## src/rtl/icache_refill.sv

```systemverilog
// Instruction-cache line refill: one word per miss; fetch follows mem_rvalid by one cycle (min 4 cycles miss-to-fetch).
// Stalls in REQ until mem_gnt; a silent memory is retried after TIMEOUT WAIT cycles and flagged in refill_err.
module icache_refill #(
    parameter int unsigned TIMEOUT = 255
) (
    input  logic        CLK,
    input  logic        RST,
    input  logic        cache_miss,
    input  logic [19:0] miss_addr,
    output logic        mem_req,
    output logic [19:0] mem_addr,
    input  logic        mem_gnt,
    input  logic        mem_rvalid,
    input  logic [31:0] mem_rdata,
    output logic        fetch,
    output logic [31:0] write_data,
    output logic        refill_busy,
    input  logic        err_clr,
    output logic        refill_err,
    output logic [15:0] miss_count
);

    typedef enum logic [1:0] {
        S_IDLE,
        S_REQ,
        S_WAIT,
        S_FILL
    } state_t;

    localparam logic [7:0] WAIT_LAST = 8'(TIMEOUT - 1);

    state_t     state;
    state_t     state_nxt;
    logic [7:0] wait_cnt;
    logic       timeout;
    logic       unused_addr_lsb;

    assign unused_addr_lsb = ^miss_addr[1:0];

    always_comb begin
        state_nxt = state;
        timeout   = 1'b0;
        case (state)
            S_IDLE: if (cache_miss) state_nxt = S_REQ;
            S_REQ:  if (mem_gnt) state_nxt = S_WAIT;
            S_WAIT: begin
                if (mem_rvalid) begin
                    state_nxt = S_FILL;
                end else if (wait_cnt == WAIT_LAST) begin
                    state_nxt = S_REQ;
                    timeout   = 1'b1;
                end
            end
            S_FILL:  state_nxt = S_IDLE;
            default: state_nxt = S_IDLE;
        endcase
    end

    always_ff @(posedge CLK or posedge RST) begin
        if (RST) begin
            state      <= S_IDLE;
            mem_addr   <= '0;
            write_data <= '0;
            wait_cnt   <= '0;
            refill_err <= 1'b0;
            miss_count <= '0;
        end else begin
            state <= state_nxt;
            if (state == S_IDLE && cache_miss) begin
                mem_addr <= {miss_addr[19:2], 2'b00};
            end
            // Held at zero outside WAIT so every entry (including retries) starts from 0.
            if (state != S_WAIT) begin
                wait_cnt <= '0;
            end else if (!mem_rvalid) begin
                wait_cnt <= wait_cnt + 8'd1;
            end
            if (state == S_WAIT && mem_rvalid) begin
                write_data <= mem_rdata;
            end
            if (timeout) begin
                refill_err <= 1'b1;
            end else if (err_clr) begin
                refill_err <= 1'b0;
            end
            if (state == S_FILL && miss_count != 16'hFFFF) begin
                miss_count <= miss_count + 16'd1;
            end
        end
    end

    // Decoded from state so that RST removes them without a clock edge.
    assign mem_req     = (state == S_REQ);
    assign fetch       = (state == S_FILL);
    assign refill_busy = (state != S_IDLE);

endmodule

```

## config.mk

```make
export PLATFORM = ihp-sg13g2
export DESIGN_NAME = icache_refill
export DESIGN_NICKNAME = d
export VERILOG_FILES = /design/src/rtl/icache_refill.sv
export SDC_FILE = /design/constraint.sdc
export NUM_CORES = 1
export LEC_CHECK = 0
export ABC_AREA = 1
export BUFFER_PORTS_ARGS = -buffer_cell sg13g2_buf_4
export CELL_PAD_IN_SITES_DETAIL_PLACEMENT = 1
export CELL_PAD_IN_SITES_GLOBAL_PLACEMENT = 2
export CORE_MARGIN = 25
export CORE_UTILIZATION = 36
export CTS_CLUSTER_DIAMETER = 150
export CTS_CLUSTER_SIZE = 5
export DETAILED_ROUTE_END_ITERATION = 6
export GPL_TIMING_DRIVEN = 0
export HOLD_SLACK_MARGIN = 0.06
export MAX_ROUTING_LAYER = Metal4
export PLACE_DENSITY_LB_ADDON = 0.1
export REMOVE_ABC_BUFFERS = 1
export SLEW_MARGIN = 20
export SYNTH_ARGS = -nofsm -noshare
export SYNTH_HDL_FRONTEND = slang
export SYNTH_SLANG_ARGS = --single-unit
```

## constraint.sdc

```tcl
create_clock -name CLK -period 4.1 [get_ports CLK]
set_input_delay 0.205 -clock CLK [delete_from_list [all_inputs] [get_ports CLK]]
set_output_delay 0.205 -clock CLK [all_outputs]
set_load 0.005 [all_outputs]
```

==> results.py, run 1 <==
metrics = {
    "synthesis": {
        "synth.area.mux_share_pct": 15.1,
        "synth_seq_cells": 77,
        "synth_seq_area_share_pct": 62.6,
        "yosysMostFrequentCell": "sg13g2_dfrbpq_1",
        "synth_comb_area_leader": "multiplexers",
        "syn-instance-count": 280,
        "synthDominantCellAreaShare_pct": 62.6,
        "synth_xor_area_share_pct": 1.93,
        "synthDistinctLibCells": 21,
        "ys.warnings.count": 1,
        "synth_area_leader_cell": "sg13g2_dfrbpq_1",
        "postSynthAreaPerCell_um2": 21.5,
        "synthesis.area_um2": 6020,
        "postSynth.topFlopCell": "sg13g2_dfrbpq_1",
        "post_synth_most_frequent_cells": "sg13g2_dfrbpq_1, sg13g2_mux2_1, sg13g2_nand2_1",
        "basic_gate_share_of_the_synthesized_area_counting_and_or_nand_and_nor_cells_pct": 14.2,
        "synth-compound-area-share_pct": 2.71,
        "synth.area.top_cells": "sg13g2_dfrbpq_1, sg13g2_mux2_1, sg13g2_nand2_1",
    },
    "power_and_ir_drop": {
        "power_per_cell_area_nw_per_um2": 299,
        "vdd_ir_drop_max_v": 0.00407,
        "static-leakage-power_uw": 0.472,
    },
    "min_path": {
        "hold_path_depth": 3,
        "timing.hold.worst_endpoint": "state[1]$_DFFE_PP0P_",
        "hold_class": "input pin to flip-flop",
        "hp-start": "cache_miss",
    },
    "layout": {
        "instances_no_fill": 493,
        "syn2layout_area_growth_pct": 52.5,
        "net_count_reported_at_finish": 550,
        "post-route-util_pct": 57.2,
        "final_layout_size_suffix_gt1_share_pct": 31.8,
        "diodes": 0,
    },
    "route": {
        "vias": 2621,
        "drc": 0,
        "drt-initial-drc-count": 74,
        "route.detailed.wl_per_inst_um": 30.6,
        "detail_route.vias_per_cell": 5.32,
        "routed_wirelength_mm": 15.1,
        "drt-pass1-iter-count": 4,
        "final_antenna_net_count": 0,
    },
    "global_routing": {
        "most_heavily_used_metal_layer_in_global_routing": "Metal2",
        "global_route.overflow_total": 0,
        "grt_antenna_before_repair": 0,
        "first_global_vias": 3063,
        "grt_max_degree": 17,
        "first_pass_grt_wire_length_mm": 22.8,
        "use_metal2_pct": 16.6,
        "gr-usage-metal3_pct": 10.4,
        "track_usage_pct": 9.13,
        "grt_use_metal4_pct": 0,
    },
    "timing": {
        "rsz_0062_raised_after_global_routing": "no",
        "worst_slew_margin_rel_pct": 90.3,
        "drv_fanout": 1,
        "max_freq_mhz": 461,
        "maximum_clock_skew_at_final_layout_ns": 0.00594,
        "setup-violations-final": 0,
        "fin_setup_tns_ns": 0,
        "finalHoldViolations": 0,
        "maxSlewViolCount": 0,
        "timing.final.crit_period_ns": 2.17,
        "final.period_utilization_pct": 52.9,
        "tightest_slew_ns": 0.243,
        "fin_ws_ns": 1.93,
    },
    "die": {
        "initial_utilization_pct": 37.5,
        "dieWidth_um": 179,
        "floorplan.die.height_um": 179,
        "die-area_um2": 32200,
        "taps": 0,
        "num_rows": 33,
        "fp.coreArea_um2": 16000,
        "design.portCount": 130,
    },
    "worst_setup_path": {
        "critical_path.startpoint": "miss_count[0]$_DFFE_PP0P_",
        "regToRegSetupSlack_ns": 1.93,
        "critical_path.max_fanout": 8,
        "worstSetupStartpointType": "flip-flop",
        "r2r_start": "miss_count[0]$_DFFE_PP0P_",
        "timing_worst_setup_path_type": "flip-flop to flip-flop",
        "reg2regPathDepth": 12,
        "data_required_time_at_the_worst_endpoint_ns": 4.31,
        "timing.rr.end": "miss_count[13]$_DFFE_PP0P_",
        "worstSetupEndpointType": "flip-flop",
        "cp.arrival_ns": 2.38,
    },
    "clock_tree": {
        "htree_num_levels": 4,
        "tritoncts_clock_tree": "built",
        "clkTransAtPathRegs_ns": 0.03,
        "worst_skew_pair.late_latency_ns": 0.33,
        "tritoncts_num_sinks": 77,
        "cts_inserted_buffers": 17,
        "cts-root-to-sink-buffers": 2,
        "cts_repair_resize_count": 0,
        "cts_root_buf": "sg13g2_buf_4",
        "cts_post_setup_buffers_inserted": 0,
    },
    "place": {
        "place.detailed.hpwl_mm": 11.2,
        "pre_cts_ws_ns": 1.87,
        "gpl.final_weighted_congestion": 0.662,
        "place.port_buffers": 125,
        "placed_cells_incl_taps": 422,
    },
    "run_status": {
        "failed_checks": "max-fanout violations",
        "run_status": "complete, but fails checks",
    },
    "flow_run": {
        "max-cap-violations": 0,
    },
}
metrics by stage:
step | instance area, µm² | hold slack [ns] | power, µW
3_5_place_dp | 7940 | 0.298 | 2230
5_1_grt | 9180 | 0.0712 | 2880
2_1_floorplan | 5930 | 0.269 | 1770
3_3_place_gp | 7750 | 0.288 | 2230
6_report | 9180 | 0.0795 | 2750
4_1_cts | 9120 | 0.0605 | 2770
repair_timing:
action	CTS	global route
hold buffers	47	4
hold endpoints to repair	47	4
setup endpoints to repair	0	0
cell type report:
| type | instances | area, µm² |
|---|---|---|
| inverters | 19 | 103 |
| clock buffers | 17 | 392 |
| repair buffers | 203 | 2840 |
| tie cells | 2 | 14.5 |
| multi-input cells | 172 | 2040 |
| clock inverters | 3 | 16.3 |
| fillers | 973 | 6860 |
| flip-flops and latches | 77 | 3770 |
logic make-up (layout without fill, tap and decap cells):
group / count (synthesis) / in the layout
flip-flops: 77 / 77
AND/OR/NAND/NOR: 96 / 96
AO/OA/AOI/OAI: 18 / 18
other: 1 / 2
multiplexers: 50 / 50
buffers and inverters: 30 / 242
XOR/XNOR: 8 / 8
worst max-delay path, cell delays in order, from the launching register on:
cell	delay, ns
sg13g2_dfrbpq_1	0.25
sg13g2_nand2_2	0.10
sg13g2_nor3_2	0.16
sg13g2_nand4_1	0.25
sg13g2_nor3_2	0.18
sg13g2_nand3_1	0.22
sg13g2_nor3_2	0.20
sg13g2_nand3_1	0.13
sg13g2_buf_1	0.18
sg13g2_nand2_2	0.06
sg13g2_buf_1	0.20
sg13g2_nand2_1	0.08
sg13g2_nand2_1	0.04
cell usage in the layout (no fill, tap or decap), drive strengths merged:
cell,Yosys,final
dlygate4sd3,0,51
nor2b,7,7
and4,1,1
inv,19,22
nand2,36,36
xor2,3,3
tielo,1,2
nand4,3,3
dfrbpq,77,77
nor3,12,12
nor2,15,15
mux2,50,50
xnor2,5,5
nand2b,4,4
o21ai,8,8
buf,11,169
nand3,18,18
a21oi,10,10
where the power goes:
group / total [µW] / switching, µW / internal, µW
Sequential: 1500 / 111 / 1390
Combinational: 745 / 256 / 489
Clock: 496 / 199 / 296
per-layer routing:
layer   vias to the layer above  routed length [µm]  part of all wire (%)
Metal5                        -                   0                     0
Metal3                        8                6620                    44
Metal4                        0                  20                  0.13
Metal2                     1184                8460                    56
Metal1                     1429                   -                     -
registers in the layout, indices dropped and copies added, names as in the netlist:
name	count
wait_cnt	8
miss_count	16
write_data	32
mem_addr	18
refill_err	1
state	2
how the worst max path moves through the flow:
stage	end	cells after the start
5_1_grt	miss_count[12]$_DFFE_PP0P_	12
6_report	miss_count[13]$_DFFE_PP0P_	12
2_1_floorplan	miss_count[10]$_DFFE_PP0P_	10
3_3_place_gp	wait_cnt[7]$_DFFE_PP0P_	7
3_5_place_dp	miss_count[13]$_DFFE_PP0P_	12
4_1_cts	miss_count[13]$_DFFE_PP0P_	12
Note: power is estimated with default switching activity, not from simulation.
==> run 2, diff against run 1 <==
--- a/config.mk
+++ b/config.mk
@@ -10,7 +10,7 @@
 export CELL_PAD_IN_SITES_DETAIL_PLACEMENT = 1
 export CELL_PAD_IN_SITES_GLOBAL_PLACEMENT = 2
 export CORE_MARGIN = 25
-export CORE_UTILIZATION = 36
+export CORE_UTILIZATION = 30
 export CTS_CLUSTER_DIAMETER = 150
 export CTS_CLUSTER_SIZE = 5
 export DETAILED_ROUTE_END_ITERATION = 6
==> constraint.sdc (replaced) <==
create_clock -name CLK -period 1.9 [get_ports CLK]
set_input_delay 0.095 -clock CLK [delete_from_list [all_inputs] [get_ports CLK]]
set_output_delay 0.095 -clock CLK [all_outputs]
set_load 0.005 [all_outputs]
==> results.py, run 2 (same netlist as run 1, synthesis figures left out) <==
metrics = {
    "die": {
        "fp.coreArea_um2": 19700,
        "floorplan.die.height_um": 192,
        "die-area_um2": 36700,
        "design.portCount": 130,
        "taps": 0,
        "dieWidth_um": 192,
        "initial_utilization_pct": 30.5,
        "num_rows": 37,
    },
    "place": {
        "placed_cells_incl_taps": 423,
        "gpl.final_weighted_congestion": 0.682,
        "place.port_buffers": 125,
        "place_area_um2": 7950,
        "pre_cts_ws_ns": -0.380,
        "place.detailed.hpwl_mm": 11.5,
    },
    "global_routing": {
        "grt_max_degree": 17,
        "grt_antenna_before_repair": 0,
        "first_global_vias": 3131,
        "first_pass_grt_wire_length_mm": 23.1,
        "global_route.overflow_total": 0,
        "track_usage_pct": 8.04,
    },
    "route": {
        "drc": 0,
        "vias": 2671,
        "drt-initial-drc-count": 110,
        "route.detailed.wl_per_inst_um": 30.5,
        "final_antenna_net_count": 0,
        "detail_route.vias_per_cell": 5.28,
        "routed_wirelength_mm": 15.4,
        "drt-pass1-iter-count": 4,
    },
    "layout": {
        "n_fill_cell": 1218,
        "multi_input_comb_area_um2": 2040,
        "final_cell_area_um2": 9690,
        "mostFrequentLayoutCells": "sg13g2_buf_4, sg13g2_dfrbpq_1, sg13g2_dlygate4sd3_1",
        "final_layout_size_suffix_gt1_share_pct": 31.8,
        "largest_register_ffs": 32,
        "layout.area.seq_um2": 3770,
        "instances_no_fill": 506,
        "syn2layout_area_growth_pct": 61.0,
        "net_count_reported_at_finish": 563,
        "max_flop_register": "write_data",
        "largest_registers": "write_data: 32 flops, mem_addr: 18 flops, miss_count: 16 flops",
        "layout_commonest_cell": "sg13g2_buf_4",
        "diodes": 0,
    },
    "clock_tree": {
        "htree_num_levels": 4,
        "worst_skew_pair.late_latency_ns": 0.29,
        "tritoncts_num_sinks": 77,
        "cts-root-to-sink-buffers": 2,
        "cts_inserted_buffers": 17,
        "tritoncts_clock_tree": "built",
        "cts_root_buf": "sg13g2_buf_8",
        "clkTransAtPathRegs_ns": 0.03,
    },
    "timing": {
        "worst_slew_margin_rel_pct": 90.0,
        "fin_ws_ns": 0.147,
        "final.period_utilization_pct": 92.3,
        "finalHoldViolations": 0,
        "drv_fanout": 1,
        "tightest_slew_ns": 0.250,
        "max_freq_mhz": 571,
        "timing.final.crit_period_ns": 1.75,
        "maxSlewViolCount": 0,
        "final.hold.worst_slack_ns": 0.289,
        "maximum_clock_skew_at_final_layout_ns": 0.00364,
        "setup-violations-final": 0,
    },
    "power_and_ir_drop": {
        "totalPowerFinal_uw": 6670,
        "power_per_cell_area_nw_per_um2": 688,
        "static-leakage-power_uw": 0.683,
        "vdd_ir_drop_max_v": 0.0114,
    },
    "worst_setup_path": {
        "timing_worst_setup_path_type": "flip-flop to flip-flop",
        "worstSetupStartpointType": "flip-flop",
        "worstSetupEndpointType": "flip-flop",
        "data_required_time_at_the_worst_endpoint_ns": 2.07,
        "cp.arrival_ns": 1.92,
        "critical_path.max_fanout": 8,
    },
    "flow_run": {
        "max-cap-violations": 0,
    },
    "run_status": {
        "run_status": "complete, but fails checks",
        "failed_checks": "max-fanout violations",
    },
    "min_path": {
        "hold_class": "input pin to async pin",
    },
}
run 2: cell types whose count changed in the layout (fill, tap and decap cells not counted), sizes merged:
cell / delta
buf: +9
dlygate4sd3: +4
run 2: final timing paths:
check                                          startpoint                          to  slack [ns]  cells past startpoint
worst max-delay path            miss_count[1]$_DFFE_PP0P_  miss_count[13]$_DFFE_PP0P_        0.15                     12
max in group asynchronous                             RST   miss_count[6]$_DFFE_PP0P_        1.24                      5
worst max register to register  miss_count[1]$_DFFE_PP0P_  miss_count[13]$_DFFE_PP0P_        0.15                     12
min in group CLK                miss_count[3]$_DFFE_PP0P_   miss_count[3]$_DFFE_PP0P_        0.30                      2
worst min-delay path                                  RST  write_data[26]$_DFFE_PP0P_        0.29                      4
worst min register to register  miss_count[3]$_DFFE_PP0P_   miss_count[3]$_DFFE_PP0P_        0.30                      2
run 2: repair_timing:
item | in CTS | in global routing
pin swaps | 4 | 4
setup endpoints to repair | 14 | 14
hold buffers | 55 | 0
resized for setup | 3 | 4
hold endpoints to repair | 55 | 0
setup buffers | 4 | 4
run 2: stage by stage:
stage | TNS (ns) | utilization, %
after CTS | 0 | 48.9
final | 0 | 49.1
after floorplan | -2.31 | -
after detailed placement | -4.98 | 40.3
after global placement | -69.69 | 39.2
after global routing | -0.0271 | 49.1
run 2: layout make-up:
type,count,share of cell area (%)
flip-flops and latches,77,38.9
clock inverters,3,0.168
repair buffers,216,30.9
tie cells,2,0.150
clock buffers,17,7.73
multi-input cells,172,21.1
inverters,19,1.07
run 2: power breakdown:
part	internal [µW]	switching, µW
clock	1260	548
sequential	3010	229
combinational	1080	539
run 2: worst max-delay path, stage by stage, from the launching register on:
cell and delay, ns:
sg13g2_dfrbpq_1 0.23, sg13g2_nand2_2 0.10, sg13g2_nor3_2 0.15, sg13g2_nand4_1 0.19, sg13g2_nor3_2 0.14, sg13g2_nand3_1 0.14, sg13g2_nor3_2 0.13, sg13g2_nand3_1 0.14
sg13g2_buf_4 0.13, sg13g2_nand2_2 0.04, sg13g2_buf_4 0.14, sg13g2_nand2_1 0.06, sg13g2_nand2_1 0.03
run 2: layer usage:
metal,up-vias,global-route usage (%),wire length [µm]
Metal3,2,9.54,6970
Metal2,1217,14.2,8460
Metal1,1452,-,-
Metal5,-,-,0
Metal4,0,0,5
==> run 3, diff against run 2 <==
--- a/config.mk
+++ b/config.mk
@@ -5,12 +5,12 @@
 export SDC_FILE = /design/constraint.sdc
 export NUM_CORES = 1
 export LEC_CHECK = 0
-export ABC_AREA = 1
 export BUFFER_PORTS_ARGS = -buffer_cell sg13g2_buf_4
 export CELL_PAD_IN_SITES_DETAIL_PLACEMENT = 1
 export CELL_PAD_IN_SITES_GLOBAL_PLACEMENT = 2
+export CORE_ASPECT_RATIO = 1.75
 export CORE_MARGIN = 25
-export CORE_UTILIZATION = 30
+export CORE_UTILIZATION = 31
 export CTS_CLUSTER_DIAMETER = 150
 export CTS_CLUSTER_SIZE = 5
 export DETAILED_ROUTE_END_ITERATION = 6
==> results.py, run 3 <==
metrics = {
    "min_path": {
        "hold_class": "input pin to flip-flop",
        "hold_path_depth": 4,
    },
    "global_routing": {
        "grt_max_degree": 17,
        "global_route.overflow_total": 0,
        "first_global_vias": 2994,
        "grt_antenna_before_repair": 0,
        "first_pass_grt_wire_length_mm": 22.8,
        "track_usage_pct": 8.26,
    },
    "timing": {
        "finalHoldViolations": 0,
        "tightest_slew_ns": 0.368,
        "final.hold.worst_slack_ns": 0.0898,
        "setup-violations-final": 0,
        "maxSlewViolCount": 0,
        "fin_setup_tns_ns": 0,
        "max_freq_mhz": 734,
        "rsz_0062_raised_after_global_routing": "no",
        "final.period_utilization_pct": 71.7,
        "timing.final.crit_period_ns": 1.36,
        "drv_fanout": 1,
        "worst_slew_margin_rel_pct": 85.3,
        "maximum_clock_skew_at_final_layout_ns": 0.00477,
    },
    "clock_tree": {
        "cts_repair_resize_count": 0,
        "cts_root_buf": "sg13g2_buf_8",
        "tritoncts_clock_tree": "built",
        "worst_skew_pair.late_latency_ns": 0.29,
        "clkTransAtPathRegs_ns": 0.03,
        "htree_num_levels": 4,
        "cts-root-to-sink-buffers": 2,
        "cts_inserted_buffers": 17,
        "tritoncts_num_sinks": 77,
    },
    "synthesis": {
        "syn-instance-count": 243,
        "postSynthAreaPerCell_um2": 23.9,
        "post_synth_most_frequent_cells": "sg13g2_dfrbpq_1, sg13g2_mux2_1, sg13g2_nor2_1",
        "synthDominantCellAreaShare_pct": 65.0,
        "yosysMostFrequentCell": "sg13g2_dfrbpq_1",
        "synth_seq_cells": 77,
        "synthesis.area_um2": 5800,
        "ys.warnings.count": 1,
        "synth_area_leader_cell": "sg13g2_dfrbpq_1",
        "synth_seq_area_share_pct": 65.0,
        "synth.area.top_cells": "sg13g2_dfrbpq_1, sg13g2_mux2_1, sg13g2_xnor2_1",
        "synthDistinctLibCells": 25,
        "postSynth.topFlopCell": "sg13g2_dfrbpq_1",
    },
    "worst_setup_path": {
        "cp.arrival_ns": 1.54,
        "reg2regPathDepth": 6,
        "data_required_time_at_the_worst_endpoint_ns": 2.07,
        "critical_path.max_fanout": 8,
        "timing_worst_setup_path_type": "flip-flop to flip-flop",
        "worstSetupStartpointType": "flip-flop",
        "worstSetupEndpointType": "flip-flop",
    },
    "die": {
        "dieWidth_um": 153,
        "fp.coreArea_um2": 18200,
        "taps": 0,
        "design.portCount": 130,
        "floorplan.die.height_um": 231,
        "initial_utilization_pct": 31.8,
        "num_rows": 47,
        "die-area_um2": 35400,
    },
    "layout": {
        "net_count_reported_at_finish": 515,
        "syn2layout_area_growth_pct": 61.5,
        "largest_registers": "write_data: 32 flops, mem_addr: 18 flops, miss_count: 16 flops",
        "largest_register_ffs": 32,
        "layout_commonest_cell": "sg13g2_buf_4",
        "max_flop_register": "write_data",
        "final_cell_area_um2": 9370,
        "post-route-util_pct": 51.3,
        "diodes": 0,
        "final_layout_size_suffix_gt1_share_pct": 31.2,
        "mostFrequentLayoutCells": "sg13g2_buf_4, sg13g2_dfrbpq_1, sg13g2_mux2_1",
    },
    "run_status": {
        "failed_checks": "max-fanout violations",
        "run_status": "complete, but fails checks",
    },
    "route": {
        "final_antenna_net_count": 0,
        "drt-initial-drc-count": 99,
        "routed_wirelength_mm": 15.2,
        "drt-pass1-iter-count": 4,
        "vias": 2530,
        "detail_route.vias_per_cell": 5.52,
        "drc": 0,
        "route.detailed.wl_per_inst_um": 33.1,
    },
    "place": {
        "place_area_um2": 7740,
        "place.detailed.hpwl_mm": 11.6,
        "gpl.final_weighted_congestion": 0.713,
        "place.port_buffers": 125,
    },
    "power_and_ir_drop": {
        "power_per_cell_area_nw_per_um2": 708,
        "vdd_ir_drop_max_v": 0.00961,
        "static-leakage-power_uw": 0.617,
    },
    "flow_run": {
        "max-cap-violations": 0,
    },
}
==> run 3: layout make-up <==
cell class / count / area (µm²)
tie cells: 2 / 14.5
multi-input cells: 150 / 1920
repair buffers: 203 / 2860
flip-flops and latches: 77 / 3770
clock inverters: 3 / 16.3
fillers: 1086 / 8880
inverters: 6 / 32.7
clock buffers: 17 / 749
==> run 3: power by group <==
| part | internal, µW | switching, µW |
|---|---|---|
| registers | 3020 | 246 |
| clock network | 1260 | 520 |
| logic | 1070 | 512 |
==> run 3: logic make-up (layout without fill, tap and decap cells) <==
logic type	count (synthesis)	count (layout)	share of synthesized area (%)
mux	54	54	16.9
buf+inv	15	229	1.72
flops	77	77	65.0
compound gates	16	16	2.56
simple gates	67	67	10.4
xor+xnor	13	13	3.25
other cells	1	2	0.125
==> run 3: path summary, 6_finish.rpt <==
path / startpoint / endpoint / slack, ns
worst max-delay path: state[1]$_DFFE_PP0P_ / mem_addr[18]$_DFFE_PP0P_ / 0.54
min in group asynchronous: RST / write_data[8]$_DFFE_PP0P_ / 0.33
worst max register to register: state[1]$_DFFE_PP0P_ / mem_addr[18]$_DFFE_PP0P_ / 0.54
worst min register to register: miss_count[4]$_DFFE_PP0P_ / miss_count[4]$_DFFE_PP0P_ / 0.30
max in group asynchronous: RST / miss_count[1]$_DFFE_PP0P_ / 1.20
worst min-delay path: cache_miss / state[0]$_DFFE_PP0P_ / 0.09
==> run 3: repair_timing <==
item,CTS,global route
endpoints found under the hold margin,54,0
setup buffers,0,0
hold buffers,53,0
==> run 3: metal layers <==
metal	vias to the layer above	routed length (µm)	track usage (%)
Metal5	-	0	-
Metal4	0	2	0
Metal3	2	7040	9.64
Metal2	1188	8120	14.8
Metal1	1340	-	-
==> run 3: metrics by stage <==
| step | setup slack [ns] | total power, µW | std cells |
|---|---|---|---|
| 6_report | 0.538 | 6630 | 458 |
| 3_3_place_gp | -0.429 | 4820 | 360 |
| 4_1_cts | 0.519 | 6710 | 458 |
| 3_5_place_dp | 0.543 | 4820 | 385 |
| 2_1_floorplan | 0.259 | 3790 | 235 |
| 5_1_grt | 0.409 | 6930 | 458 |
==> run 3: critical path: stages (launching register included) <==
cell	delay (ns)
sg13g2_dfrbpq_1	0.25
sg13g2_or2_1	0.12
sg13g2_or2_1	0.08
sg13g2_buf_1	0.15
sg13g2_buf_1	0.17
sg13g2_buf_1	0.25
sg13g2_mux2_1	0.22
